### config.mk
export PLATFORM = ihp-sg13g2
export DESIGN_NAME = alu_pipe_reg
export DESIGN_NICKNAME = d
export VERILOG_FILES = /design/src/rtl/alu_pipe_reg_pkg.sv /design/src/rtl/alu_pipe_stage.sv /design/src/rtl/alu_pipe_reg.sv
export SDC_FILE = /design/constraint.sdc
export NUM_CORES = 1
export LEC_CHECK = 0
export BUFFER_PORTS_ARGS = -buffer_cell sg13g2_buf_2
export CORE_ASPECT_RATIO = 0.8
export CORE_MARGIN = 30
export CORE_UTILIZATION = 53
export CTS_CLUSTER_DIAMETER = 100
export DETAILED_ROUTE_END_ITERATION = 16
export PLACE_DENSITY = 0.78
export SETUP_SLACK_MARGIN = 0.4
export SYNTH_ARGS = -nofsm -noshare
export SYNTH_HDL_FRONTEND = slang
export SYNTH_SLANG_ARGS = --single-unit
export TNS_END_PERCENT = 50
### constraint.sdc
create_clock -name clk -period 0.9 [get_ports clk]
set_input_delay 0.09 -clock clk [delete_from_list [all_inputs] [get_ports clk]]
set_output_delay 0.09 -clock clk [all_outputs]
set_load 0.005 [all_outputs]
### src/rtl/alu_pipe_reg_pkg.sv
// Shared constants and helpers for the ALU result pipeline register.
package alu_pipe_reg_pkg;

    localparam int DEFAULT_WIDTH = 32;
    localparam int DEFAULT_DEPTH = 2;

    // Bits needed to count 0..depth valid stages.
    function automatic int occ_width(input int depth);
        return $clog2(depth + 1);
    endfunction

endpackage

### src/rtl/alu_pipe_stage.sv
// One pipeline slot: data word plus valid bit, loaded from upstream when advancing.
module alu_pipe_stage
    import alu_pipe_reg_pkg::*;
#(
    parameter int WIDTH = DEFAULT_WIDTH
) (
    input  logic             clk,
    input  logic             rst_n,
    input  logic             advance,
    input  logic             flush,
    input  logic [WIDTH-1:0] up_data,
    input  logic             up_valid,
    output logic [WIDTH-1:0] data,
    output logic             valid
);

    always_ff @(posedge clk or negedge rst_n) begin
        if (!rst_n) begin
            data  <= '0;
            valid <= 1'b0;
        end else begin
            if (advance) begin
                data <= up_data;
            end
            // Flush wins over a concurrent load so nothing survives the discard.
            if (flush) begin
                valid <= 1'b0;
            end else if (advance) begin
                valid <= up_valid;
            end
        end
    end

endmodule

### src/rtl/alu_pipe_reg.sv
// Elastic DEPTH-stage register pipe for ALU results with bubble collapsing and flush.
module alu_pipe_reg
    import alu_pipe_reg_pkg::*;
#(
    parameter int WIDTH = DEFAULT_WIDTH,
    parameter int DEPTH = DEFAULT_DEPTH
) (
    input  logic                         clk,
    input  logic                         rst_n,
    input  logic [WIDTH-1:0]             in_data,
    input  logic                         in_valid,
    output logic                         in_ready,
    input  logic                         flush,
    output logic [WIDTH-1:0]             out_data,
    output logic                         out_valid,
    input  logic                         out_ready,
    output logic [occ_width(DEPTH)-1:0]  occupancy
);

    localparam int OW = occ_width(DEPTH);

    logic [WIDTH-1:0] stage_data [DEPTH];
    logic [DEPTH-1:0] stage_valid;
    logic [DEPTH-1:0] advance;
    logic             in_xfer;
    logic             out_xfer;

    // A stage may move when it is empty or everything downstream of it moves.
    always_comb begin
        advance          = '0;
        advance[DEPTH-1] = !stage_valid[DEPTH-1] || out_ready;
        for (int k = DEPTH - 2; k >= 0; k--) begin
            advance[k] = !stage_valid[k] || advance[k+1];
        end
    end

    assign in_ready  = rst_n && advance[0] && !flush;
    assign in_xfer   = in_valid && in_ready;
    assign out_data  = stage_data[DEPTH-1];
    assign out_valid = stage_valid[DEPTH-1];
    assign out_xfer  = out_valid && out_ready;

    for (genvar k = 0; k < DEPTH; k++) begin : g_stage
        logic [WIDTH-1:0] up_data;
        logic             up_valid;

        if (k == 0) begin : g_head
            assign up_data  = in_data;
            assign up_valid = in_xfer;
        end else begin : g_body
            assign up_data  = stage_data[k-1];
            assign up_valid = stage_valid[k-1];
        end

        alu_pipe_stage #(
            .WIDTH(WIDTH)
        ) u_stage (
            .clk     (clk),
            .rst_n   (rst_n),
            .advance (advance[k]),
            .flush   (flush),
            .up_data (up_data),
            .up_valid(up_valid),
            .data    (stage_data[k]),
            .valid   (stage_valid[k])
        );
    end

    // Occupancy tracks the valid bits by counting transfers at both ends.
    always_ff @(posedge clk or negedge rst_n) begin
        if (!rst_n) begin
            occupancy <= '0;
        end else if (flush) begin
            occupancy <= '0;
        end else begin
            occupancy <= occupancy + OW'(in_xfer) - OW'(out_xfer);
        end
    end

endmodule

==> results of run 1 <==
## cells by family after synthesis
logic type | synth area share (%)
compound gates | 0.551
xor+xnor | 0.588
flops | 67.4
mux | 24.0
buf+inv | 4.96
simple gates | 2.46
## flip-flops by register name, summed over array words and instances, names as in the netlist
signal and cells:
g_stage.u_stage.data 64, g_stage.u_stage.valid 2, occupancy 2
## worst max-delay path, stage by stage, from the launching register on
cell      delay, ns
dfrbpq_2       0.19
nand3b_1       0.15
buf_8          0.12
and2_1         0.07
buf_2          0.08
## stage by stage
step	setup WS, ns	utilization [%]
floorplan	0.155	-
global placement	0.0681	63.8
detailed placement	0.0203	63.8
CTS	-0.130	78.0
global route	-0.196	82.9
finish	-0.131	82.9
## repair_timing
action	in CTS	in global routing
hold endpoints to repair	35	1
resized for setup	25	41
endpoints found under the setup margin	104	104
setup buffers	10	9
pin swaps	2	3
## worst paths after layout
kind	startpoint	to	slack (ns)	cells past startpoint
max	g_stage[0].u_stage.valid$_DFFE_PN0P_	in_ready	-0.13	4
min	in_valid	g_stage[0].u_stage.valid$_DFFE_PN0P_	-0.007	3
max reg2reg	g_stage[0].u_stage.valid$_DFFE_PN0P_	g_stage[0].u_stage.data[2]$_DFFE_PN0P_	-0.13	7
min reg2reg	g_stage[1].u_stage.data[31]$_DFFE_PN0P_	g_stage[1].u_stage.data[31]$_DFFE_PN0P_	0.31	1
max in group asynchronous	rst_n	g_stage[0].u_stage.data[13]$_DFFE_PN0P_	0.53	4
min in group asynchronous	rst_n	g_stage[1].u_stage.data[3]$_DFFE_PN0P_	0.06	2
## power by group through the flow
| stage | Combinational [mW] | Clock (mW) | Sequential (mW) |
|---|---|---|---|
| 6_report | 0.513 | 2.23 | 4.27 |
| 5_1_grt | 0.550 | 2.40 | 4.28 |
| 4_1_cts | 0.468 | 2.25 | 4.25 |
| 3_5_place_dp | 0.354 | 0 | 4.27 |
| 3_3_place_gp | 0.347 | 0 | 4.26 |
| 2_1_floorplan | 0.140 | 0 | 4.25 |
## cell usage in the layout (no fill, tap or decap), drive strengths merged
| master | instances |
|---|---|
| dfrbpq | 68 |
| nand3b | 1 |
| inv | 12 |
| dlygate4sd3 | 34 |
| and2 | 1 |
| nand2b | 2 |
| nor2 | 4 |
| nand4 | 1 |
| xor2 | 1 |
| buf | 135 |
| mux2 | 65 |
| nand2 | 2 |
| nor2b | 3 |
| a21oi | 1 |
| o21ai | 2 |
| xnor2 | 1 |
## routing by layer
layer / share of wire [%] / global-route usage [%]
Metal2: 56 / 14.1
Metal3: 42 / 9.08
Metal4: 1.7 / 0
Metal5: 0 / 0
## layout make-up
type,instances,area [sq um],share of cell area (%)
Clock buffer,17,392,5.29
Clock inverter,12,65.3,0.882
Multi-Input combinational cell,84,1370,18.5
Sequential cell,68,3370,45.5
Timing Repair Buffer,152,2210,29.8
==> impl_metrics.csv, run 1 <==
group,metric,value,unit
run_status,status,"finished, violations left",
run_status,failed_checks,"hold timing, fanout limit, setup timing",
drt,wirelength,10.6,mm
sta,setup_viol,69,
cells_and_area,n_antenna_cell,0,
synth,yosys_warnings,1,
power,p_int,5.93,mW
drt,drc,0,
sta,rsz0062_at_grt,"true",
drt,wl_metal4,181,microns
sta,hold_violations,1,
clocking,numCtsBuffers,17,
power,p_switching,1.08,mW
drt,vias_per_cell,5.35,
global_route,grt_max_degree,17,
place,portBuffers,72,
synth,synth.net_count,197,
drt,drtPass1Iterations,4,
sta,worst_hold_slack,-0.00737,ns
global_route,grt_pass1_vias,1931,
power,p_clk_share,31.8,%
synth,syn_area_per_cell,30.9,sq um
sta,max_freq,0.969,GHz
worst_setup_path,critPathMaxFanout,2,
sta,setup_tns,-6.37,ns
sta,drv_fanout,1,
synth,syn-cell-area,4940,sq um
floorplanning,tap-cell-count,0,
clocking,root_buffer,"buf_4",
power,p_leak,188,nW
job,drv_cap,0,
sta,final_max_slew_viol_count,0,
cells_and_area,layout-drive-gt1-share,44.4,%
floorplanning,initial_core_util,55.3,%
cells_and_area,area_growth_syn_to_layout,49.9,%
global_route,grt_antenna_before_repair,0,
floorplanning,die_w,168,microns
power,pwr-share-seq,60.9,%
floorplanning,io_pins,73,
place,placed_cell_area,5700,sq um
power,power_density,946,nW/um^2
clocking,h-tree-depth,4,
worst_setup_path,worstSetupPathType,"flip-flop to primary output",
worst_setup_path,cp.arrival,0.94,ns
sta,finalClockSkew,0.00247,ns
worst_setup_path,endpoint_kind,"primary output",
synth,yosysMostFrequentCell,"dfrbpq_1",
synth,syn-instance-count,160,
place,dp_hpwl,6.97,mm
drt,ant_nets,0,
power,swShare,15.5,%
global_route,grt_usage,5.66,%
cells_and_area,nNetsFinal,360,
min_path,hold_class,"primary input to flip-flop",
global_route,overflow,0,
cells_and_area,layout.cells.non_filler,333,
global_route,grt_pass1_wl,14.7,mm
power,power,7.01,mW
drt,metal3_length,4.47,mm
synth,ys_types,17,
sta,min_period,1.03,ns
drt,dr_total_vias,1780,
worst_setup_path,critPathLaunchType,"flip-flop",
drt,wl_per_cell,31.7,microns
power,combPwrFrac,7.3,%
power,peakVddDrop,0.0102,V
clocking,clockBufferDepth,2,
cells_and_area,design_area,7410,sq um
synth,synth_ff_type,"dfrbpq_1",
floorplanning,rows,22,
floorplanning,die_area,24600,sq um
synth,yosysSeqAreaShare,67.4,%
floorplanning,core,8940,sq um
place,dp_cells,251,
sta,period_share,115,%
synth,ys_ff_latch,68,
sta,final.setup.worst_slack,-0.131,ns
synth,synthTopCellsByArea,"dfrbpq_1 67%, mux2_1 22%, buf_16 2.8%",
clocking,hold_buffers,34,
synth,synth_top_area_share,67.4,%
sta,worst_pin_slew,0.203,ns
clocking,cts_tree,"done",
synth,yosysTopAreaCell,"dfrbpq_1",
clocking,clk_latency,0.33,ns
cells_and_area,nFillCells,265,
drt,wl_metal2,5.92,mm
drt,first_iter_violations,102,
worst_setup_path,cp.required,0.81,ns
clocking,path_clk_slew,0.03,ns
sta,slew-limit-headroom,91.9,%
clocking,cts_num_sinks,68,
synth,synthTopCellsByCount,"68 x dfrbpq_1, 61 x mux2_1, 4 x buf_8, 4 x mux2_2, 4 x nor2_1",
floorplanning,dieHeight,146,microns
place,gp_congestion,0.544,
No activity file was read; power rests on OpenSTA's default activity.
==> run 2: changes to the inputs <==
- CORE_MARGIN: 30 -> 20
==> run 2 against run 1 <==
- the run still ends with hold timing, fanout limit, setup timing unresolved
- clock skew decreased by 0.00072 ns
- maximum frequency is 4.2% higher
- routed wire length fell by 17%
- sequential share of layout area grew 1.3 points
- critical path depth grew 3
- clock-buffer cell count is the same
- non-clock buffer count down 3
- final cell count is 0.90% lower
- register-to-register slack better by 0.04 ns
- critical path type is now flip-flop to flip-flop
- core utilization shrank 2.5 points
- sequential power barely moved
- first-iteration DRC count is 46% lower
==> impl_metrics.csv, run 2 (synthesis results as in run 1) <==
group,metric,value,unit
sta,setup_tns,-3.98,ns
sta,max_freq,1.01,GHz
sta,rsz0062_at_grt,"true",
worst_setup_path,cp.arrival,1.20,ns
drt,ant_nets,0,
cells_and_area,layout-drive-gt1-share,41.8,%
floorplanning,dieHeight,126,microns
power,power_density,964,nW/um^2
power,p_switching,1.03,mW
cells_and_area,n_antenna_cell,0,
place,placed_cell_area,5860,sq um
drt,vias_per_cell,5.14,
cells_and_area,mostFrequentLayoutCell,"buf_2",
min_path,hold_class,"primary input to flip-flop",
power,power,6.92,mW
clocking,h-tree-depth,4,
cells_and_area,layout.cells.non_filler,330,
sta,worst_pin_slew,0.185,ns
place,dp_cells,252,
place,portBuffers,72,
floorplanning,die_area,18700,sq um
cells_and_area,area_growth_syn_to_layout,45.4,%
cells_and_area,final_cell_mix,"78 x buf_2, 61 x mux2_1, 53 x dfrbpq_1, 34 x dlygate4sd3_1, 29 x buf_8",
place,dp_hpwl,6.23,mm
power,combPwrFrac,6.8,%
worst_setup_path,critPathLaunchType,"flip-flop",
power,p_leak,191,nW
worst_setup_path,critPathMaxFanout,7,
sta,worst_hold_slack,-0.0135,ns
sta,min_period,0.989,ns
drt,drc,0,
clocking,root_buffer,"buf_4",
worst_setup_path,worstSetupPathType,"flip-flop to flip-flop",
clocking,clockBufferDepth,2,
global_route,grt_usage,6.68,%
worst_setup_path,crit_path_top_delay_cell,"dfrbpq_2",
global_route,grt_max_degree,17,
power,pwr-share-seq,61.4,%
power,swShare,14.9,%
drt,wirelength,8.73,mm
run_status,failed_checks,"hold timing, fanout limit, setup timing",
cells_and_area,largest_register,"g_stage.u_stage.data",
floorplanning,rows,22,
sta,hold_violations,1,
global_route,grt_pass1_vias,1956,
sta,final.setup.worst_slack,-0.0895,ns
power,p_clk_share,31.8,%
global_route,overflow,0,
drt,first_iter_violations,55,
power,p_int,5.89,mW
job,drv_cap,0,
clocking,cts_num_sinks,68,
run_status,status,"finished, violations left",
cells_and_area,nNetsFinal,357,
drt,dr_total_vias,1697,
cells_and_area,reg_top3,"g_stage.u_stage.data: 64 flops, g_stage.u_stage.valid: 2 flops, occupancy: 2 flops",
sta,period_share,110,%
drt,drtPass1Iterations,4,
cells_and_area,largest_reg_flops,64,
sta,finalClockSkew,0.00175,ns
clocking,hold_buffers,34,
clocking,numCtsBuffers,17,
clocking,clk_latency,0.32,ns
sta,drv_fanout,1,
worst_setup_path,cp_top_family,"buffers and inverters",
floorplanning,die_w,148,microns
floorplanning,tap-cell-count,0,
sta,slew-limit-headroom,92.6,%
drt,wl_per_cell,26.4,microns
sta,setup_viol,59,
global_route,grt_pass1_wl,13.3,mm
worst_setup_path,path_buf_inv,5,
floorplanning,core,8940,sq um
global_route,grt_antenna_before_repair,0,
clocking,cts_tree,"done",
place,gp_congestion,0.531,
floorplanning,io_pins,73,
worst_setup_path,cp.required,1.11,ns
cells_and_area,design_area,7180,sq um
worst_setup_path,critPathMaxStageDelay,0.19,ns
worst_setup_path,endpoint_kind,"flip-flop",
worst_setup_path,path_cells,"nand3b_1 -> buf_8 -> buf_1 -> buf_8 -> buf_16 -> buf_8 -> mux2_1",
sta,final_max_slew_viol_count,0,
floorplanning,initial_core_util,55.3,%
power,peakVddDrop,0.00851,V
clocking,path_clk_slew,0.03,ns
worst_setup_path,crit_top_cell,"buf_8",
[run 2: cell count changes in the layout (fill, tap and decap cells not counted)]
cell / before / now
buf_8: 43 / 29
buf_2: 71 / 78
dfrbpq_1: 47 / 53
dfrbpq_2: 21 / 15
buf_4: 1 / 4
buf_1: 14 / 15
[run 2: per-layer routing]
layer | part of all wire [%] | track usage [%] | routed length [microns]
Metal2 | 57 | 16.9 | 4980
Metal3 | 42 | 10.6 | 3690
Metal4 | 0.72 | 0 | 63
Metal5 | 0 | 0 | 0
[run 2: repair_timing]
action                                  4_1_cts  5_1_grt
pin swaps                                     3        1
endpoints found under the setup margin      104      104
hold endpoints to repair                     37        1
setup buffers                                 8        7
gates resized for setup                      15       17
[run 2: power by group through the flow]
stage                     Clock (mW)  Combinational [mW]  Sequential [mW]
after detailed placement           0               0.364             4.27
after CTS                       2.24               0.462             4.24
after floorplan                    0               0.140             4.25
after global placement             0               0.356             4.27
after global routing            2.35               0.507             4.26
final                           2.20               0.469             4.25
[run 2: worst paths after layout]
path,to,depth (start not counted),slack (ns),from
worst max-delay path,g_stage[0].u_stage.data[4]$_DFFE_PN0P_,7,-0.09,g_stage[0].u_stage.valid$_DFFE_PN0P_
worst min-delay path,g_stage[0].u_stage.valid$_DFFE_PN0P_,3,-0.01,in_valid
worst max register to register,g_stage[0].u_stage.data[4]$_DFFE_PN0P_,7,-0.09,g_stage[0].u_stage.valid$_DFFE_PN0P_
worst min register to register,g_stage[1].u_stage.data[19]$_DFFE_PN0P_,1,0.31,g_stage[0].u_stage.data[19]$_DFFE_PN0P_
max in group asynchronous,g_stage[1].u_stage.valid$_DFFE_PN0P_,2,0.49,rst_n
min in group asynchronous,g_stage[0].u_stage.data[0]$_DFFE_PN0P_,2,0.06,rst_n
[run 2: metrics by stage]
step / worst slack, ns / utilization [%]
final: -0.0895 / 80.3
after global routing: -0.150 / 80.3
after CTS: -0.0995 / 78.8
after detailed placement: 0.0270 / 65.5
after global placement: 0.0570 / 65.5
after floorplan: 0.155 / -
[run 2: cell type report]
| type | instances | area, sq um |
|---|---|---|
| clock buffer | 17 | 392 |
| clock inverter | 12 | 65.3 |
| fill | 293 | 1760 |
| multi-input combinational | 84 | 1370 |
| sequential | 68 | 3360 |
| timing repair buffer | 149 | 1990 |
[run 2: tightest hold or removal path, stage by stage]
cell and delay [ns]:
buf_2 0.06, nand2_1 0.06, a21oi_1 0.07
==> run 3: changes to the inputs <==
- CORE_UTILIZATION: 53 -> 48
- PLACE_DENSITY: 0.78 -> 0.71
==> run 3 against run 2 <==
- the run ends with fanout limit, setup timing unresolved
- non-clock buffer count up 4
- via count is 6.8% higher
- sequential share of layout area fell by 0.52 points
- sequential power hardly changed
- final area increased by 1.6%
- clock skew increased by 0.0021 ns
- power rose by 0.74%
- core utilization shrank 5.9 points
- register-to-register slack got worse by 0.12 ns
- clock-buffer cell count is the same
- combinational power increased by 1%
- critical path depth grew 2
==> impl_metrics.csv, run 3 (synthesis results as in run 1) <==
group,metric,value,unit
global_route,grt_antenna_before_repair,0,
worst_setup_path,critPathMaxStageDelay,0.19,ns
worst_setup_path,cp.required,1.11,ns
power,power_density,956,nW/um^2
floorplanning,tap-cell-count,0,
power,p_clk_share,32.1,%
worst_setup_path,cp_top_family,"buffers and inverters",
clocking,cts_num_sinks,68,
cells_and_area,final_cell_mix,"75 x buf_2, 61 x mux2_1, 45 x dfrbpq_1, 35 x buf_8, 33 x dlygate4sd3_1",
cells_and_area,largest_register,"g_stage.u_stage.data",
floorplanning,dieHeight,131,microns
sta,final_max_slew_viol_count,0,
cells_and_area,n_antenna_cell,0,
cells_and_area,area_growth_syn_to_layout,47.6,%
power,swShare,15.4,%
clocking,root_buffer,"buf_4",
drt,ant_nets,0,
global_route,grt_usage,6.44,%
global_route,gr-usage-metal2,17.5,%
power,p_switching,1.08,mW
place,dp_hpwl,6.56,mm
sta,slew-limit-headroom,92.4,%
sta,setup_tns,-6.99,ns
global_route,overflow,0,
sta,hold_violations,0,
worst_setup_path,path_buf_inv,7,
place,gp_congestion,0.516,
sta,max_freq,0.904,GHz
clocking,clk_latency,0.33,ns
drt,vias_per_cell,5.43,
power,p_int,5.89,mW
cells_and_area,nFillCells,380,
place,dp_cells,252,
power,pwr-share-seq,61.1,%
floorplanning,die_area,20100,sq um
global_route,grt_pass1_vias,2047,
cells_and_area,nNetsFinal,361,
sta,setup_viol,66,
sta,min_period,1.11,ns
power,p_leak,237,nW
sta,period_share,123,%
power,peakVddDrop,0.0168,V
drt,wl_per_cell,28.6,microns
drt,drc,0,
clocking,clockBufferDepth,2,
global_route,grt_pass1_wl,14.2,mm
global_route,busiest_layer,"Metal2",
place,pre_cts_slack,0.0192,ns
floorplanning,initial_core_util,50.4,%
floorplanning,rows,23,
min_path,hold_class,"primary input to flip-flop",
cells_and_area,layout-drive-gt1-share,45.5,%
cells_and_area,largest_reg_flops,64,
sta,worst_pin_slew,0.191,ns
worst_setup_path,crit_path_top_delay_cell,"dfrbpq_2",
cells_and_area,mostFrequentLayoutCell,"buf_2",
worst_setup_path,cp.arrival,1.32,ns
job,drv_cap,0,
clocking,path_clk_slew,0.03,ns
run_status,status,"finished, violations left",
floorplanning,die_w,153,microns
worst_setup_path,crit_top_cell,"buf_1",
power,combPwrFrac,6.8,%
worst_setup_path,critPathMaxFanout,8,
drt,drtPass1Iterations,4,
floorplanning,core,9810,sq um
sta,rsz0062_at_grt,"true",
worst_setup_path,path_cells,"nand3b_1 -> buf_1 -> buf_1 -> buf_1 -> buf_1 -> buf_2 -> buf_8 -> buf_1 -> mux2_2",
sta,drv_fanout,1,
drt,first_iter_violations,61,
run_status,failed_checks,"fanout limit, setup timing",
drt,dr_total_vias,1813,
cells_and_area,reg_top3,"g_stage.u_stage.data: 64 flops, g_stage.u_stage.valid: 2 flops, occupancy: 2 flops",
sta,final.setup.worst_slack,-0.206,ns
global_route,grtUsagemetal4,0,%
global_route,grt_util_metal3,9.31,%
worst_setup_path,endpoint_kind,"flip-flop",
cells_and_area,layout.cells.non_filler,334,
global_route,grt_max_degree,17,
worst_setup_path,worstSetupPathType,"flip-flop to flip-flop",
clocking,h-tree-depth,4,
sta,finalClockSkew,0.00387,ns
floorplanning,io_pins,73,
drt,wirelength,9.55,mm
place,portBuffers,72,
power,power,6.97,mW
clocking,cts_tree,"done",
worst_setup_path,critPathLaunchType,"flip-flop",
clocking,numCtsBuffers,17,
-- run 3: changes by cell type in the layout (fill, tap and decap cells not counted) --
| cell | delta |
|---|---|
| a21oi_1 | -1 |
| buf_8 | +6 |
| buf_16 | -1 |
| buf_1 | +1 |
| dfrbpq_2 | +8 |
| nor2_2 | +1 |
| buf_4 | +2 |
| dlygate4sd3_1 | -1 |
| buf_2 | -3 |
| dfrbpq_1 | -8 |
| nor2_1 | -1 |
| a21oi_2 | +1 |
-- run 3: worst min-delay path: stages --
cell     delay (ns)
buf_2          0.07
nor2b_1        0.03
mux2_1         0.11
-- run 3: power groups by stage --
stage	combinational [mW]	clock, mW	sequential [mW]
floorplan	0.140	0	4.25
global placement	0.348	0	4.26
detailed placement	0.356	0	4.27
CTS	0.462	2.25	4.24
global route	0.512	2.39	4.27
finish	0.476	2.23	4.26
-- run 3: metal layers --
metal	wire length, microns	vias up
Metal2	5620	839
Metal5	0	-
Metal1	-	956
Metal3	3840	18
Metal4	77	0
-- run 3: repair_timing --
| item | in CTS | in global routing |
|---|---|---|
| pin swaps | 2 | 2 |
| setup buffers | 16 | 4 |
| cloned | 0 | 0 |
| hold endpoints to repair | 35 | 1 |
| resized for setup | 37 | 24 |
| endpoints found under the setup margin | 112 | 104 |
| hold buffers | 32 | 1 |
-- run 3: per-stage QoR --
step / hold WS, ns / utilization [%] / instance area, sq um
floorplan: 0.143 / - / 5020
global placement: 0.259 / 58.3 / 5720
detailed placement: 0.259 / 58.4 / 5730
CTS: -0.0466 / 72.7 / 7130
global route: 0.0170 / 74.4 / 7290
finish: 0.0162 / 74.4 / 7290
-- run 3: layout make-up --
class | instances | area, sq um | area share, %
sequential | 68 | 3370 | 46.2
clock inverter | 12 | 65.3 | 0.896
timing repair buffer | 153 | 2080 | 28.6
multi-input combinational | 84 | 1380 | 18.9
clock buffer | 17 | 392 | 5.37
-- run 3: worst paths after layout --
check / startpoint / endpoint / slack [ns] / cells past startpoint
max in group asynchronous: rst_n / g_stage[0].u_stage.data[18]$_DFFE_PN0P_ / 0.49 / 4
setup reg to reg: g_stage[0].u_stage.valid$_DFFE_PN0P_ / g_stage[0].u_stage.data[15]$_DFFE_PN0P_ / -0.21 / 9
setup / recovery: g_stage[0].u_stage.valid$_DFFE_PN0P_ / g_stage[0].u_stage.data[15]$_DFFE_PN0P_ / -0.21 / 9
hold / removal: flush / occupancy[1]$_DFF_PN0_ / 0.02 / 3
hold reg to reg: g_stage[0].u_stage.data[9]$_DFFE_PN0P_ / g_stage[1].u_stage.data[9]$_DFFE_PN0P_ / 0.31 / 1
min in group asynchronous: rst_n / g_stage[1].u_stage.data[24]$_DFFE_PN0P_ / 0.11 / 2
